File: config.mk
export PLATFORM = asap7
export DESIGN_NAME = pll_dyn_ctrl_flat
export DESIGN_NICKNAME = d
export VERILOG_FILES = /design/src/rtl/pll_dyn_ctrl_if.sv /design/src/rtl/pll_dyn_ctrl.sv /design/src/flat_wrapper.sv
export SDC_FILE = /design/constraint.sdc
export NUM_CORES = 1
export LEC_CHECK = 0
export BUFFER_PORTS_ARGS = -buffer_cell BUFx2_ASAP7_75t_R
export CORE_ASPECT_RATIO = 1.75
export CORE_MARGIN = 2
export CORE_UTILIZATION = 30
export CORNER = TC
export CTS_CLUSTER_DIAMETER = 10
export DETAILED_ROUTE_END_ITERATION = 16
export HOLD_SLACK_MARGIN = 10.0
export PLACE_DENSITY = 0.59
export SKIP_LAST_GASP = 1
export SYNTH_ARGS = -nofsm -noshare
export SYNTH_HDL_FRONTEND = slang
export SYNTH_SLANG_ARGS = --single-unit
File: constraint.sdc
# times in ps, capacitances in fF
create_clock -name clk -period 797 [get_ports clk]
set_input_delay 0 -clock clk [delete_from_list [all_inputs] [get_ports clk]]
set_output_delay 0 -clock clk [all_outputs]
set_load 0.5 [all_outputs]
File: src/rtl/pll_dyn_ctrl_if.sv
// Control/status bundle between the PLL controller and its user/rPLL.
interface pll_dyn_ctrl_if;
  logic       req_valid;
  logic [2:0] req_sel;
  logic       req_ready;
  logic       pll_lock;
  logic       pll_reset;
  logic [5:0] idsel;
  logic [5:0] fbdsel;
  logic [5:0] odsel;
  logic [2:0] cur_sel;
  logic       locked;
  logic       done;
  logic       err;
  logic       lock_lost;

  // Requester / PLL side
  modport master (
    output req_valid, req_sel, pll_lock,
    input  req_ready, pll_reset, idsel, fbdsel, odsel, cur_sel,
           locked, done, err, lock_lost
  );

  // Controller side
  modport slave (
    input  req_valid, req_sel, pll_lock,
    output req_ready, pll_reset, idsel, fbdsel, odsel, cur_sel,
           locked, done, err, lock_lost
  );
endinterface

File: src/rtl/pll_dyn_ctrl.sv
// Dynamic rPLL reconfiguration: applies a divider preset, pulses the PLL
// reset, then waits for a debounced lock or a timeout.
module pll_dyn_ctrl #(
  parameter int unsigned RST_CYCLES   = 16,
  parameter int unsigned LOCK_STABLE  = 8,
  parameter int unsigned LOCK_TIMEOUT = 65535,
  parameter int unsigned INIT_SEL     = 0
) (
  input  logic           clk,
  input  logic           rst,
  pll_dyn_ctrl_if.slave  bus
);

  localparam int unsigned SEL_W = 3;
  localparam int unsigned DIV_W = 6;
  localparam int unsigned ODS_W = DIV_W + 1;
  localparam int unsigned ENC_W = 3 * DIV_W;
  localparam int unsigned CNT_W = 8;
  localparam int unsigned TMO_W = 16;

  typedef enum logic [1:0] {
    S_IDLE  = 2'd0,
    S_APPLY = 2'd1,
    S_PRST  = 2'd2,
    S_WAIT  = 2'd3
  } state_t;

  // Preset table -> {idsel, fbdsel, odsel} as the rPLL dynamic ports expect
  function automatic logic [ENC_W-1:0] f_encode(input logic [SEL_W-1:0] sel);
    logic [DIV_W-1:0] v_idiv;
    logic [DIV_W-1:0] v_fbdiv;
    logic [DIV_W-1:0] v_odiv;
    v_idiv  = '0;
    v_fbdiv = '0;
    v_odiv  = '0;
    case (sel)
      3'd0: begin v_idiv = 6'd8; v_fbdiv = 6'd33; v_odiv = 6'd8;  end
      3'd1: begin v_idiv = 6'd0; v_fbdiv = 6'd2;  v_odiv = 6'd8;  end
      3'd2: begin v_idiv = 6'd8; v_fbdiv = 6'd16; v_odiv = 6'd8;  end
      3'd3: begin v_idiv = 6'd3; v_fbdiv = 6'd10; v_odiv = 6'd8;  end
      3'd4: begin v_idiv = 6'd1; v_fbdiv = 6'd2;  v_odiv = 6'd16; end
      3'd5: begin v_idiv = 6'd8; v_fbdiv = 6'd49; v_odiv = 6'd4;  end
      3'd6: begin v_idiv = 6'd8; v_fbdiv = 6'd7;  v_odiv = 6'd32; end
      3'd7: begin v_idiv = 6'd7; v_fbdiv = 6'd2;  v_odiv = 6'd48; end
    endcase
    return {~v_idiv, ~v_fbdiv, DIV_W'(ODS_W'(64) - ODS_W'(v_odiv >> 1))};
  endfunction

  state_t             r_state, w_next;
  logic               r_sync1, r_lock_s;
  logic [CNT_W-1:0]   r_cnt, w_cnt;
  logic [CNT_W-1:0]   r_stab, w_stab;
  logic [TMO_W-1:0]   r_tmo, w_tmo;
  logic [SEL_W-1:0]   r_cur_sel, w_cur_sel;
  logic [ENC_W-1:0]   r_enc, w_enc;
  logic               r_pll_reset, w_pll_reset;
  logic               r_req_ready, w_req_ready;
  logic               r_locked, w_locked;
  logic               r_done, w_done;
  logic               r_err, w_err;
  logic               r_lost, w_lost;
  logic               w_stable_hit, w_timeout;

  assign w_stable_hit = r_lock_s && (r_stab == CNT_W'(LOCK_STABLE - 1));
  assign w_timeout    = (r_tmo == TMO_W'(LOCK_TIMEOUT - 1));

  // Two-flop synchroniser for the asynchronous PLL lock
  always_ff @(posedge clk or posedge rst) begin
    if (rst) begin
      r_sync1  <= 1'b0;
      r_lock_s <= 1'b0;
    end else begin
      r_sync1  <= bus.pll_lock;
      r_lock_s <= r_sync1;
    end
  end

  // State register; reset lands in APPLY so the init preset runs unprompted
  always_ff @(posedge clk or posedge rst) begin
    if (rst) r_state <= S_APPLY;
    else     r_state <= w_next;
  end

  // Next-state logic
  always_comb begin
    w_next = r_state;
    case (r_state)
      S_IDLE:  if (bus.req_valid) w_next = S_APPLY;
      S_APPLY: w_next = S_PRST;
      S_PRST:  if (r_cnt == CNT_W'(RST_CYCLES - 1)) w_next = S_WAIT;
      S_WAIT:  if (w_stable_hit || w_timeout) w_next = S_IDLE;
      default: w_next = S_IDLE;
    endcase
  end

  // Next values of counters and registered outputs
  always_comb begin
    w_cnt       = '0;
    w_stab      = '0;
    w_tmo       = '0;
    w_cur_sel   = r_cur_sel;
    w_enc       = r_enc;
    w_locked    = r_locked;
    w_done      = 1'b0;
    w_err       = 1'b0;
    w_lost      = 1'b0;
    w_pll_reset = (w_next == S_APPLY) || (w_next == S_PRST);
    w_req_ready = (w_next == S_IDLE);
    case (r_state)
      S_IDLE: begin
        if (r_locked && !r_lock_s) begin
          w_lost   = 1'b1;
          w_locked = 1'b0;
        end
        if (w_next == S_APPLY) begin
          w_cur_sel = bus.req_sel;
          w_enc     = f_encode(bus.req_sel);
          w_locked  = 1'b0;
        end
      end
      // APPLY is the first of the RST_CYCLES reset cycles
      S_APPLY: w_cnt = CNT_W'(1);
      S_PRST: begin
        if (w_next == S_PRST) w_cnt = r_cnt + CNT_W'(1);
      end
      S_WAIT: begin
        if (w_stable_hit) begin
          w_done   = 1'b1;
          w_locked = 1'b1;
        end else if (w_timeout) begin
          w_err    = 1'b1;
          w_locked = 1'b0;
        end else begin
          w_stab = r_lock_s ? (r_stab + CNT_W'(1)) : '0;
          w_tmo  = r_tmo + TMO_W'(1);
        end
      end
      default: ;
    endcase
  end

  // Counter and output registers
  always_ff @(posedge clk or posedge rst) begin
    if (rst) begin
      r_cnt       <= '0;
      r_stab      <= '0;
      r_tmo       <= '0;
      r_cur_sel   <= SEL_W'(INIT_SEL);
      r_enc       <= f_encode(SEL_W'(INIT_SEL));
      r_pll_reset <= 1'b1;
      r_req_ready <= 1'b0;
      r_locked    <= 1'b0;
      r_done      <= 1'b0;
      r_err       <= 1'b0;
      r_lost      <= 1'b0;
    end else begin
      r_cnt       <= w_cnt;
      r_stab      <= w_stab;
      r_tmo       <= w_tmo;
      r_cur_sel   <= w_cur_sel;
      r_enc       <= w_enc;
      r_pll_reset <= w_pll_reset;
      r_req_ready <= w_req_ready;
      r_locked    <= w_locked;
      r_done      <= w_done;
      r_err       <= w_err;
      r_lost      <= w_lost;
    end
  end

  assign bus.req_ready = r_req_ready;
  assign bus.pll_reset = r_pll_reset;
  assign bus.idsel     = r_enc[ENC_W-1 -: DIV_W];
  assign bus.fbdsel    = r_enc[2*DIV_W-1 -: DIV_W];
  assign bus.odsel     = r_enc[DIV_W-1:0];
  assign bus.cur_sel   = r_cur_sel;
  assign bus.locked    = r_locked;
  assign bus.done      = r_done;
  assign bus.err       = r_err;
  assign bus.lock_lost = r_lost;

endmodule
File: src/flat_wrapper.sv
// flat-port wrapper written by rule: the top's interface ports become plain ports
module pll_dyn_ctrl_flat 
#(
  parameter int unsigned RST_CYCLES   = 16,
  parameter int unsigned LOCK_STABLE  = 8,
  parameter int unsigned LOCK_TIMEOUT = 65535,
  parameter int unsigned INIT_SEL     = 0
)
  (clk, rst, bus_req_valid, bus_req_sel, bus_pll_lock, bus_req_ready, bus_pll_reset, bus_idsel, bus_fbdsel, bus_odsel, bus_cur_sel, bus_locked, bus_done, bus_err, bus_lock_lost);
  pll_dyn_ctrl_if bus_i ();
  input  logic clk;
  input  logic rst;
  input wire logic [$bits(bus_i.req_valid)-1:0] bus_req_valid;
  input wire logic [$bits(bus_i.req_sel)-1:0] bus_req_sel;
  input wire logic [$bits(bus_i.pll_lock)-1:0] bus_pll_lock;
  output wire logic [$bits(bus_i.req_ready)-1:0] bus_req_ready;
  output wire logic [$bits(bus_i.pll_reset)-1:0] bus_pll_reset;
  output wire logic [$bits(bus_i.idsel)-1:0] bus_idsel;
  output wire logic [$bits(bus_i.fbdsel)-1:0] bus_fbdsel;
  output wire logic [$bits(bus_i.odsel)-1:0] bus_odsel;
  output wire logic [$bits(bus_i.cur_sel)-1:0] bus_cur_sel;
  output wire logic [$bits(bus_i.locked)-1:0] bus_locked;
  output wire logic [$bits(bus_i.done)-1:0] bus_done;
  output wire logic [$bits(bus_i.err)-1:0] bus_err;
  output wire logic [$bits(bus_i.lock_lost)-1:0] bus_lock_lost;
  assign bus_i.req_valid = bus_req_valid;
  assign bus_i.req_sel = bus_req_sel;
  assign bus_i.pll_lock = bus_pll_lock;
  assign bus_req_ready = bus_i.req_ready;
  assign bus_pll_reset = bus_i.pll_reset;
  assign bus_idsel = bus_i.idsel;
  assign bus_fbdsel = bus_i.fbdsel;
  assign bus_odsel = bus_i.odsel;
  assign bus_cur_sel = bus_i.cur_sel;
  assign bus_locked = bus_i.locked;
  assign bus_done = bus_i.done;
  assign bus_err = bus_i.err;
  assign bus_lock_lost = bus_i.lock_lost;
  pll_dyn_ctrl #(.RST_CYCLES(RST_CYCLES), .LOCK_STABLE(LOCK_STABLE), .LOCK_TIMEOUT(LOCK_TIMEOUT), .INIT_SEL(INIT_SEL)) u_core (.clk(clk), .rst(rst), .bus(bus_i));
endmodule
==> metrics.txt, run 1 <==
fmax=2.93 GHz; vias per cell=5.52; crit-path max cell delay=79 ps; Rel. slew slack=37.1%; global-route wire length before repair=1210 um; worst endpoint required time=851 ps; Clock Path Buffers=2; H-tree lvl count=3; slowest stage cell, crit path=OA211x2; Initial Util=30.8%; row cnt=56; die height=19.4 um; fin nets=375; top-area cell type share of the netlist area=53.3%; Yosys reg bits=57; unrepaired setup endpoints after global routing=no; M3 usage=8.43%; clk slew on worst S/H paths=20 ps; synth warn=1; critical path endpoint category=flop; initial DRC count=51; Final HPWL DP=525 um; sequential share of the synthesized area=53.3%; Layout area overhead=24.4%; # DRC=0; distinct cell type count after synthesis=27; crit path kind=reg -> reg; Critical Path Fanout Max=18; worst-margin pin slew=201 ps; vias in the first global route=2561; Final period util=42.8%; Final Slew Violations=0; Layout fillers=699; drt total wl=735 um; ANT cells=0; total congestion overflow=0; Mapped Area=40.5 um2; FF+latch area=21.6 um2; width of the die=12.8 um; worst hold path class=in -> reg; Sink Count=57; IO Count=34; final hold viol count=0; multi-input logic area=15.8 um2; IO buf count=29; CTS root buf=BUFx4; Yosys top cell by area=DFFASRHQNx1; Power Density=3780 nW/um2; Final Skew=4.14 ps; M2 usage=6.87%; DRT Pass-1 Iters=4; crit path launch type=flop; Total GRT Usage=3.76%; status=complete, no violations; Leak=35.3 nW; overall power=190 uW; Max rail drop VDD=0.000947 V; core area=131 um2; Final Critical Period=341 ps; full die area=248 um2; CTS tree=done; Bufs and invs on worst path=0; GR peak layer=M3; Layout Utilization=38.4%; Wirelength per Cell=1.52 um; GRT M4 Usage=1.20%; Avg Inst Size Synth=0.152 um2; total number of vias=2677; share of post-route cells with drive strength above 1=30.8%; post-route setup TNS=0 ps; Setup Viol. Count Final=0; setup repair bufs after CTS=0; later-pin clock latency in the skew report=60 ps; crit path cell chain=OR3x1, OR5x1, OA211x2, OA211x2; Worst Path Arrival=395 ps; ANT nets after route=0; synth top area cells=DFFASRHQNx1 53%, NAND2x1 5.2%, AND3x1 4.7%; post-cts repair resize count=0; largest net degree at the start of global routing=58; max-cap violations=0; RePlAce Congestion=0.512; total CTS buffers=9; CP delay by family, top=compound AO/OA/AOI/OAI gates; Post-Syn Instances=267; CP most frequent cell=OA211x2
-- final timing paths --
| path | cells past startpoint | startpoint | slack (ps) | end |
|---|---|---|---|---|
| worst min register to register | 1 | u_core.r_sync1$_DFF_PP0_ | 43 | u_core.r_lock_s$_DFF_PP0_ |
| worst min-delay path | 5 | bus_req_sel[2] | 18 | u_core.r_enc[15]$_DFFE_PP0P_ |
| min in group asynchronous | 5 | rst | 22 | u_core.bus.cur_sel[2]$_DFFE_PP0P_ |
| worst max-delay path | 4 | u_core.r_stab[0]$_DFF_PP0_ | 456 | u_core.r_tmo[13]$_DFF_PP0_ |
| worst max register to register | 4 | u_core.r_stab[0]$_DFF_PP0_ | 456 | u_core.r_tmo[13]$_DFF_PP0_ |
| max in group asynchronous | 5 | rst | 682 | u_core.r_enc[7]$_DFFE_PP1P_ |
-- timing repair --
action / CTS / global route
hold buffers: 19 / 1
endpoints found under the setup margin: 0 / 0
hold endpoints to repair: 63 / 1
-- cells in the mapped netlist --
library cell,instances
OR3x1,17
BUFx2,16
NOR2x1,4
BUFx12f,1
OAI21x1,8
AND2x2,8
BUFx3,1
OR5x1,7
TIEHIx1,1
XOR2x2,9
OR2x6,1
AND2x4,1
AOI21x1,3
TIELOx1,1
OR4x1,10
INVx1,32
AND3x1,22
OA211x2,8
NOR3x1,1
DFFASRHQNx1,57
OA21x2,10
OR2x2,9
BUFx6f,1
NAND2x1,24
AND4x2,2
AND4x1,4
AO21x1,9
-- per-layer routing --
layer / vias up / wire length, um / part of all wire, %
M1: 1031 / - / -
M2: 1512 / 244 / 33
M3: 100 / 417 / 57
M4: 34 / 40 / 5.4
M5: 0 / 33 / 4.5
M6: 0 / 0 / 0
M7: - / 0 / 0
-- final cells by class --
type	instances	area share (%)
multi-input combinational	157	31.3
sequential	57	42.9
inverter	32	2.81
timing repair buffer	50	7.26
tie	61	5.29
tap	112	6.48
clock buffer	16	4.02
-- cell families (layout without fill, tap and decap cells) --
logic type                Yosys count  count (layout)  share of synthesized area [%]
buffers and inverters              51              98                           7.55
other                               2              61                          0.216
AOI/OAI and AO/OA                  38              38                           9.93
xor gates and xnor gates            9               9                           3.56
DFF                                57              57                           53.3
and+or+nand+nor                   110             110                           25.4
-- stage by stage --
| step | hold WS (ps) | setup slack [ps] | instance area [um2] | cells |
|---|---|---|---|---|
| after detailed placement | 5.53 | 462 | 46.9 | 449 |
| after floorplan | -10.4 | 495 | 43.1 | 326 |
| after CTS | 10.1 | 457 | 50.3 | 484 |
| after global routing | 15.5 | 447 | 50.4 | 485 |
| final | 18.1 | 456 | 50.4 | 485 |
| after global placement | 5.46 | 467 | 46.9 | 449 |
-- placed cells by master, fill, tap and decap left out, types with 2 or more instances in the layout --
master        n
OA21x2       10
AND4x2        2
INVx1        31
BUFx2        51
OR4x1        10
AND4x1        4
OR2x2         9
AO21x1        9
XOR2x2        9
AND3x1       22
TIEHIx1      60
OR3x1        17
BUFx8         2
NAND2x1      24
NOR2x1        4
OA211x2       8
BUFx4         9
OAI21x1       8
AOI21x1       3
DFFASRHQNx1  57
AND2x2        8
BUFx10        3
OR5x1         7
-- where the power goes --
part / internal [mW] / switching (mW) / leakage, nW / total (mW)
Sequential: 0.0659 / 0.0113 / 8.67 / 0.0773
Clock: 0.0466 / 0.0298 / 2.61 / 0.0763
Combinational: 0.0195 / 0.0172 / 24.0 / 0.0367
-- worst min-delay path, stage by stage --
cell	delay, ps
BUFx2	15
BUFx2	21
AO21x1	21
AO21x1	19
OA21x2	16
-- flip-flops by register name, summed over array words and instances, names as in the netlist, 2 cells and up --
name                count
u_core.bus.cur_sel      3
u_core.r_cnt            8
u_core.r_enc           12
u_core.r_stab           8
u_core.r_state          2
u_core.r_tmo           16
(Power assumes the default switching activity.)
==> run 2, diff against run 1 <==
Clock period 797 ps to 325 ps, I/O delays scaled along.
==> metrics.txt, run 2 (synthesis gave the netlist of run 1 again) <==
M2 usage=7.41% (+0.54 points); clk slew on worst S/H paths=23 ps (+3 ps); Initial Util=30.8% (unchanged); Top reg by flops=u_core.r_tmo; initial DRC count=47 (-7.8%); most frequent cells in the layout=60 x TIEHIx1, 57 x DFFASRHQNx1, 49 x BUFx2; Final HPWL DP=561 um (+6.8%); largest net degree at the start of global routing=40 (-31%); # DRC=0 (unchanged); status=complete, no violations; commonest non-fill, non-tap cell in the layout=TIEHIx1; IO buf count=29 (unchanged); core area=131 um2 (unchanged); post-route insts no fill=492 (+1.4%); slowest stage cell, crit path=DFFASRHQNx1; crit-path max cell delay=78 ps (about the same); Rel. slew slack=38.2% (+1.1 points); Placed Area=47.6 um2 (+1.4%); worst-margin pin slew=198 ps (-3.59 ps); Power Density=8790 nW/um2 (+130%); Setup Viol. Count Final=0 (unchanged); CTS tree=done; Total GRT Usage=4.02% (+0.26 points); worst hold path class=in -> async; Final Critical Period=309 ps (-32.4 ps); critical path endpoint category=flop; full die area=248 um2 (unchanged); crit path kind=reg -> reg; drt total wl=774 um (+5.3%); vias per cell=5.61 (+1.6%); Leak=35.8 nW (+1.6%); IO Count=34 (unchanged); Final Slew Violations=0 (unchanged); Wirelength per Cell=1.57 um (+3.8%); Layout area overhead=25.0%; unrepaired setup endpoints after global routing=no; M3 usage=9.08% (+0.66 points); H-tree lvl count=3 (unchanged); later-pin clock latency in the skew report=63 ps (+2 ps); GRT M4 Usage=1.10% (-0.096 points); Sink Count=57 (unchanged); Layout fillers=686 (-1.9%); post-cts repair resize count=0 (unchanged); share of post-route cells with drive strength above 1=32.1% (+1.3 points); worst endpoint required time=382 ps (-469 ps); Critical Path Fanout Max=18 (unchanged); ANT nets after route=0 (unchanged); GR peak layer=M3; total number of vias=2759 (+3.1%); Bufs and invs on worst path=0 (unchanged); Final period util=95.0% (+52 points); max-cap violations=0 (unchanged); CP delay by family, top=compound AO/OA/AOI/OAI gates; post-route setup TNS=0 ps (unchanged); width of the die=12.8 um (unchanged); global-route wire length before repair=1280 um (+5.9%); die height=19.4 um (unchanged); Clock Path Buffers=2 (unchanged); top flop regs=u_core.r_tmo: 16 flops, u_core.r_enc: 12 flops; total congestion overflow=0 (unchanged); max reg flops=16 (unchanged); DRT Pass-1 Iters=4 (unchanged); Final Skew=4.32 ps (+0.176 ps); Max rail drop VDD=0.00240 V (+150%); row cnt=56 (unchanged); ANT cells=0 (unchanged); Worst Path Arrival=365 ps (-29 ps); Post-Place Cells=456 (+1.6%); vias in the first global route=2593 (+1.2%); CTS root buf=BUFx4; crit path launch type=flop; fmax=3.24 GHz (+10%); total CTS buffers=9 (unchanged); RePlAce Congestion=0.523 (+2.1%); final hold viol count=0 (unchanged); CP most frequent cell=OA211x2; crit path cell chain=OR3x1, OR5x1, OA211x2, OA211x2; Design Area, Final=50.7 um2 (+0.52%); fin nets=382 (+1.9%)
[run 2: final timing paths]
check                                      startpoint                                 to  slack [ps]  depth (start not counted)
setup / recovery           u_core.r_stab[0]$_DFF_PP0_         u_core.r_tmo[14]$_DFF_PP0_          16                          4
hold / removal                                    rst  u_core.bus.cur_sel[2]$_DFFE_PP0P_          10                          4
setup reg to reg           u_core.r_stab[0]$_DFF_PP0_         u_core.r_tmo[14]$_DFF_PP0_          16                          4
hold reg to reg              u_core.r_sync1$_DFF_PP0_          u_core.r_lock_s$_DFF_PP0_          47                          1
max in group asynchronous                         rst         u_core.r_tmo[15]$_DFF_PP0_         206                          5
min in group clk                       bus_req_sel[2]       u_core.r_enc[15]$_DFFE_PP0P_          15                          5
[run 2: layout make-up]
| cell class | instances | area [um2] | area share (%) |
|---|---|---|---|
| Tie cell | 61 | 2.67 | 5.26 |
| Tap cell | 112 | 3.27 | 6.44 |
| Timing Repair Buffer | 57 | 4.33 | 8.54 |
| Clock inverter | 6 | 0.496 | 0.978 |
| Sequential cell | 57 | 21.6 | 42.6 |
| Clock buffer | 10 | 1.12 | 2.22 |
| Inverter | 32 | 1.41 | 2.79 |
| Multi-Input combinational cell | 157 | 15.8 | 31.1 |
[run 2: power breakdown]
part | internal (mW) | total, mW | switching, mW
combinational | 0.0556 | 0.111 | 0.0553
sequential | 0.161 | 0.179 | 0.0181
clock | 0.0705 | 0.155 | 0.0846
[run 2: metrics by stage]
step	power, mW	utilization, %	setup WS [ps]	hold slack [ps]
after CTS	0.448	38.6	20.2	13.0
final	0.446	38.6	16.3	10.4
after floorplan	0.276	-	23.4	-10.4
after detailed placement	0.291	36.2	25.4	5.55
after global placement	0.289	36.2	28.8	5.72
after global routing	0.463	38.6	10.6	13.2
[run 2: worst min-delay path: cells and delay by family]
| kind | cells | cell delay (ps) |
|---|---|---|
| buffers and inverters | 4 | 111 |
[run 2: layer usage]
metal / vias up / wire length [um]
M7: - / 0
M6: 0 / 0
M5: 0 / 28
M4: 37 / 42
M3: 112 / 446
M2: 1565 / 256
M1: 1045 / -
[run 2: timing repair]
item                                   in CTS  in global routing
setup buffers                               0                  0
hold buffers                               20                  0
endpoints found under the hold margin      50                  0
==> run 3, diff against run 2 <==
Clock period 325 ps to 330 ps, I/O delays scaled along.
==> metrics.txt, run 3 (synthesis gave the netlist of run 1 again) <==
final hold viol count=0 (unchanged); critical path endpoint category=flop; Final Skew=4.18 ps (-0.136 ps); Critical Path Fanout Max=18 (unchanged); Layout fillers=701 (+2.2%); later-pin clock latency in the skew report=62 ps (about the same); DRT Pass-1 Iters=2 (-2); worst-margin pin slew=196 ps (-1.68 ps); Max rail drop VDD=0.00218 V (-9.1%); unrepaired setup endpoints after global routing=no; die height=19.4 um (unchanged); CTS tree=done; vias in the first global route=2689 (+3.7%); Worst Path Arrival=364 ps (about the same); top flop regs=u_core.r_tmo: 16 flops, u_core.r_enc: 12 flops; initial DRC count=50 (+6.4%); Clk pwr share=38.1% (+3.3 points); worst hold path class=in -> async; largest net degree at the start of global routing=40 (unchanged); worst endpoint required time=385 ps (+3 ps); Layout area overhead=25.4%; row cnt=56 (unchanged); Reg power frac=38.8% (-1.5 points); Wirelength per Cell=1.58 um (+0.67%); vias per cell=5.47 (-2.5%); Initial Util=30.8% (unchanged); clk slew on worst S/H paths=21 ps (about the same); Gate power share=23.1% (-1.8 points); Setup Viol. Count Final=0 (unchanged); setup repair bufs after CTS=0 (unchanged); Final period util=93.7% (-1.3 points); Final Slew Violations=0 (unchanged); fin nets=380 (-0.52%); most frequent cells in the layout=60 x TIEHIx1, 57 x DFFASRHQNx1, 48 x BUFx2; post-route setup TNS=0 ps (unchanged); ANT cells=0 (unchanged); max reg flops=16 (unchanged); CTS root buf=BUFx4; Final Critical Period=309 ps (+0.412 ps); overall power=458 uW (+2.9%); Total GRT Usage=4.03% (+0.0048 points); global-route wire length before repair=1290 um (+0.47%); IO buf count=29 (unchanged); Leak=36.1 nW (+0.62%); share of post-route cells with drive strength above 1=31.7% (-0.36 points); IO Count=34 (unchanged); switching part of the total power=32.3% (-3.2 points); width of the die=12.8 um (unchanged); Power Density=9020 nW/um2 (+2.6%); Clock Path Buffers=2 (unchanged); core area=131 um2 (unchanged); total number of vias=2678 (-2.9%); Sink Count=57 (unchanged); full die area=248 um2 (unchanged); fmax=3.23 GHz (-0.13%); H-tree lvl count=3 (unchanged); status=complete, no violations; # DRC=0 (unchanged); commonest non-fill, non-tap cell in the layout=TIEHIx1; crit path kind=reg -> reg; Worst R2R Setup Slack=21 ps (+5 ps); crit path launch type=flop; drt total wl=776 um (+0.26%); Final HPWL DP=565 um (+0.73%); Internal Power=310 uW (+8.0%); total congestion overflow=0 (unchanged); post-cts repair resize count=0 (unchanged); Sw Pwr=148 uW (-6.3%); Top reg by flops=u_core.r_tmo; Rel. slew slack=38.8% (+0.53 points); max-cap violations=0 (unchanged); ANT nets after route=0 (unchanged); total CTS buffers=9 (unchanged); RePlAce Congestion=0.524 (+0.19%)
==> run 3: cell count changes in the layout (fill, tap and decap cells not counted), sizes merged <==
cell / before / now
INV: 38 / 35
BUF: 67 / 68
==> run 3: final cells by class <==
cell class,instances,area [um2],area share (%)
clock buffer,13,1.68,3.30
clock inverter,3,0.233,0.459
inverter,32,1.41,2.78
multi-input combinational,157,15.8,31.0
sequential,57,21.6,42.5
tap,112,3.27,6.43
tie,61,2.67,5.25
timing repair buffer,55,4.17,8.21
==> run 3: final timing paths <==
kind,startpoint,endpoint,depth (start not counted)
max in group asynchronous,rst,u_core.bus.err$_DFF_PP0_,5
setup / recovery,u_core.r_stab[0]$_DFF_PP0_,u_core.r_tmo[13]$_DFF_PP0_,4
setup reg to reg,u_core.r_stab[0]$_DFF_PP0_,u_core.r_tmo[13]$_DFF_PP0_,4
min in group clk,bus_req_sel[2],u_core.r_enc[15]$_DFFE_PP0P_,5
hold / removal,rst,u_core.bus.cur_sel[2]$_DFFE_PP0P_,4
hold reg to reg,u_core.r_sync1$_DFF_PP0_,u_core.r_lock_s$_DFF_PP0_,1
==> run 3: layer usage <==
layer	wire, um	vias to the layer above	global-route usage [%]
M1	-	1041	-
M2	261	1500	7.04
M3	443	99	9.22
M4	39	38	1.15
M5	31	0	2.09
M6	0	0	0
M7	0	-	0
==> run 3: power by group through the flow <==
stage	registers (mW)	clock network, mW	logic (mW)
floorplan	0.182	0	0.0905
global placement	0.181	0	0.102
detailed placement	0.181	0	0.103
CTS	0.178	0.179	0.107
global route	0.179	0.184	0.112
finish	0.178	0.175	0.106
==> run 3: through the flow <==
stage,hold slack [ps],instances,setup slack [ps],instance area [um2],utilization [%]
global route,14.0,490,15.2,50.8,38.7
floorplan,-10.4,326,28.4,43.1,-
global placement,5.69,455,33.8,47.5,36.1
finish,10.9,490,20.8,50.8,38.7
detailed placement,5.65,455,30.4,47.5,36.1
CTS,11.6,490,23.6,50.8,38.7
==> run 3: what timing repair did <==
action                                 in CTS  in global routing
setup endpoints to repair                   0                  0
endpoints found under the hold margin      51                  0
hold buffers                               19                  0
==> run 3: critical path, stage by stage (launching register included) <==
cell and delay (ps):
DFFASRHQNx1 78, OR3x1 45, OR5x1 52, OA211x2 66, OA211x2 56
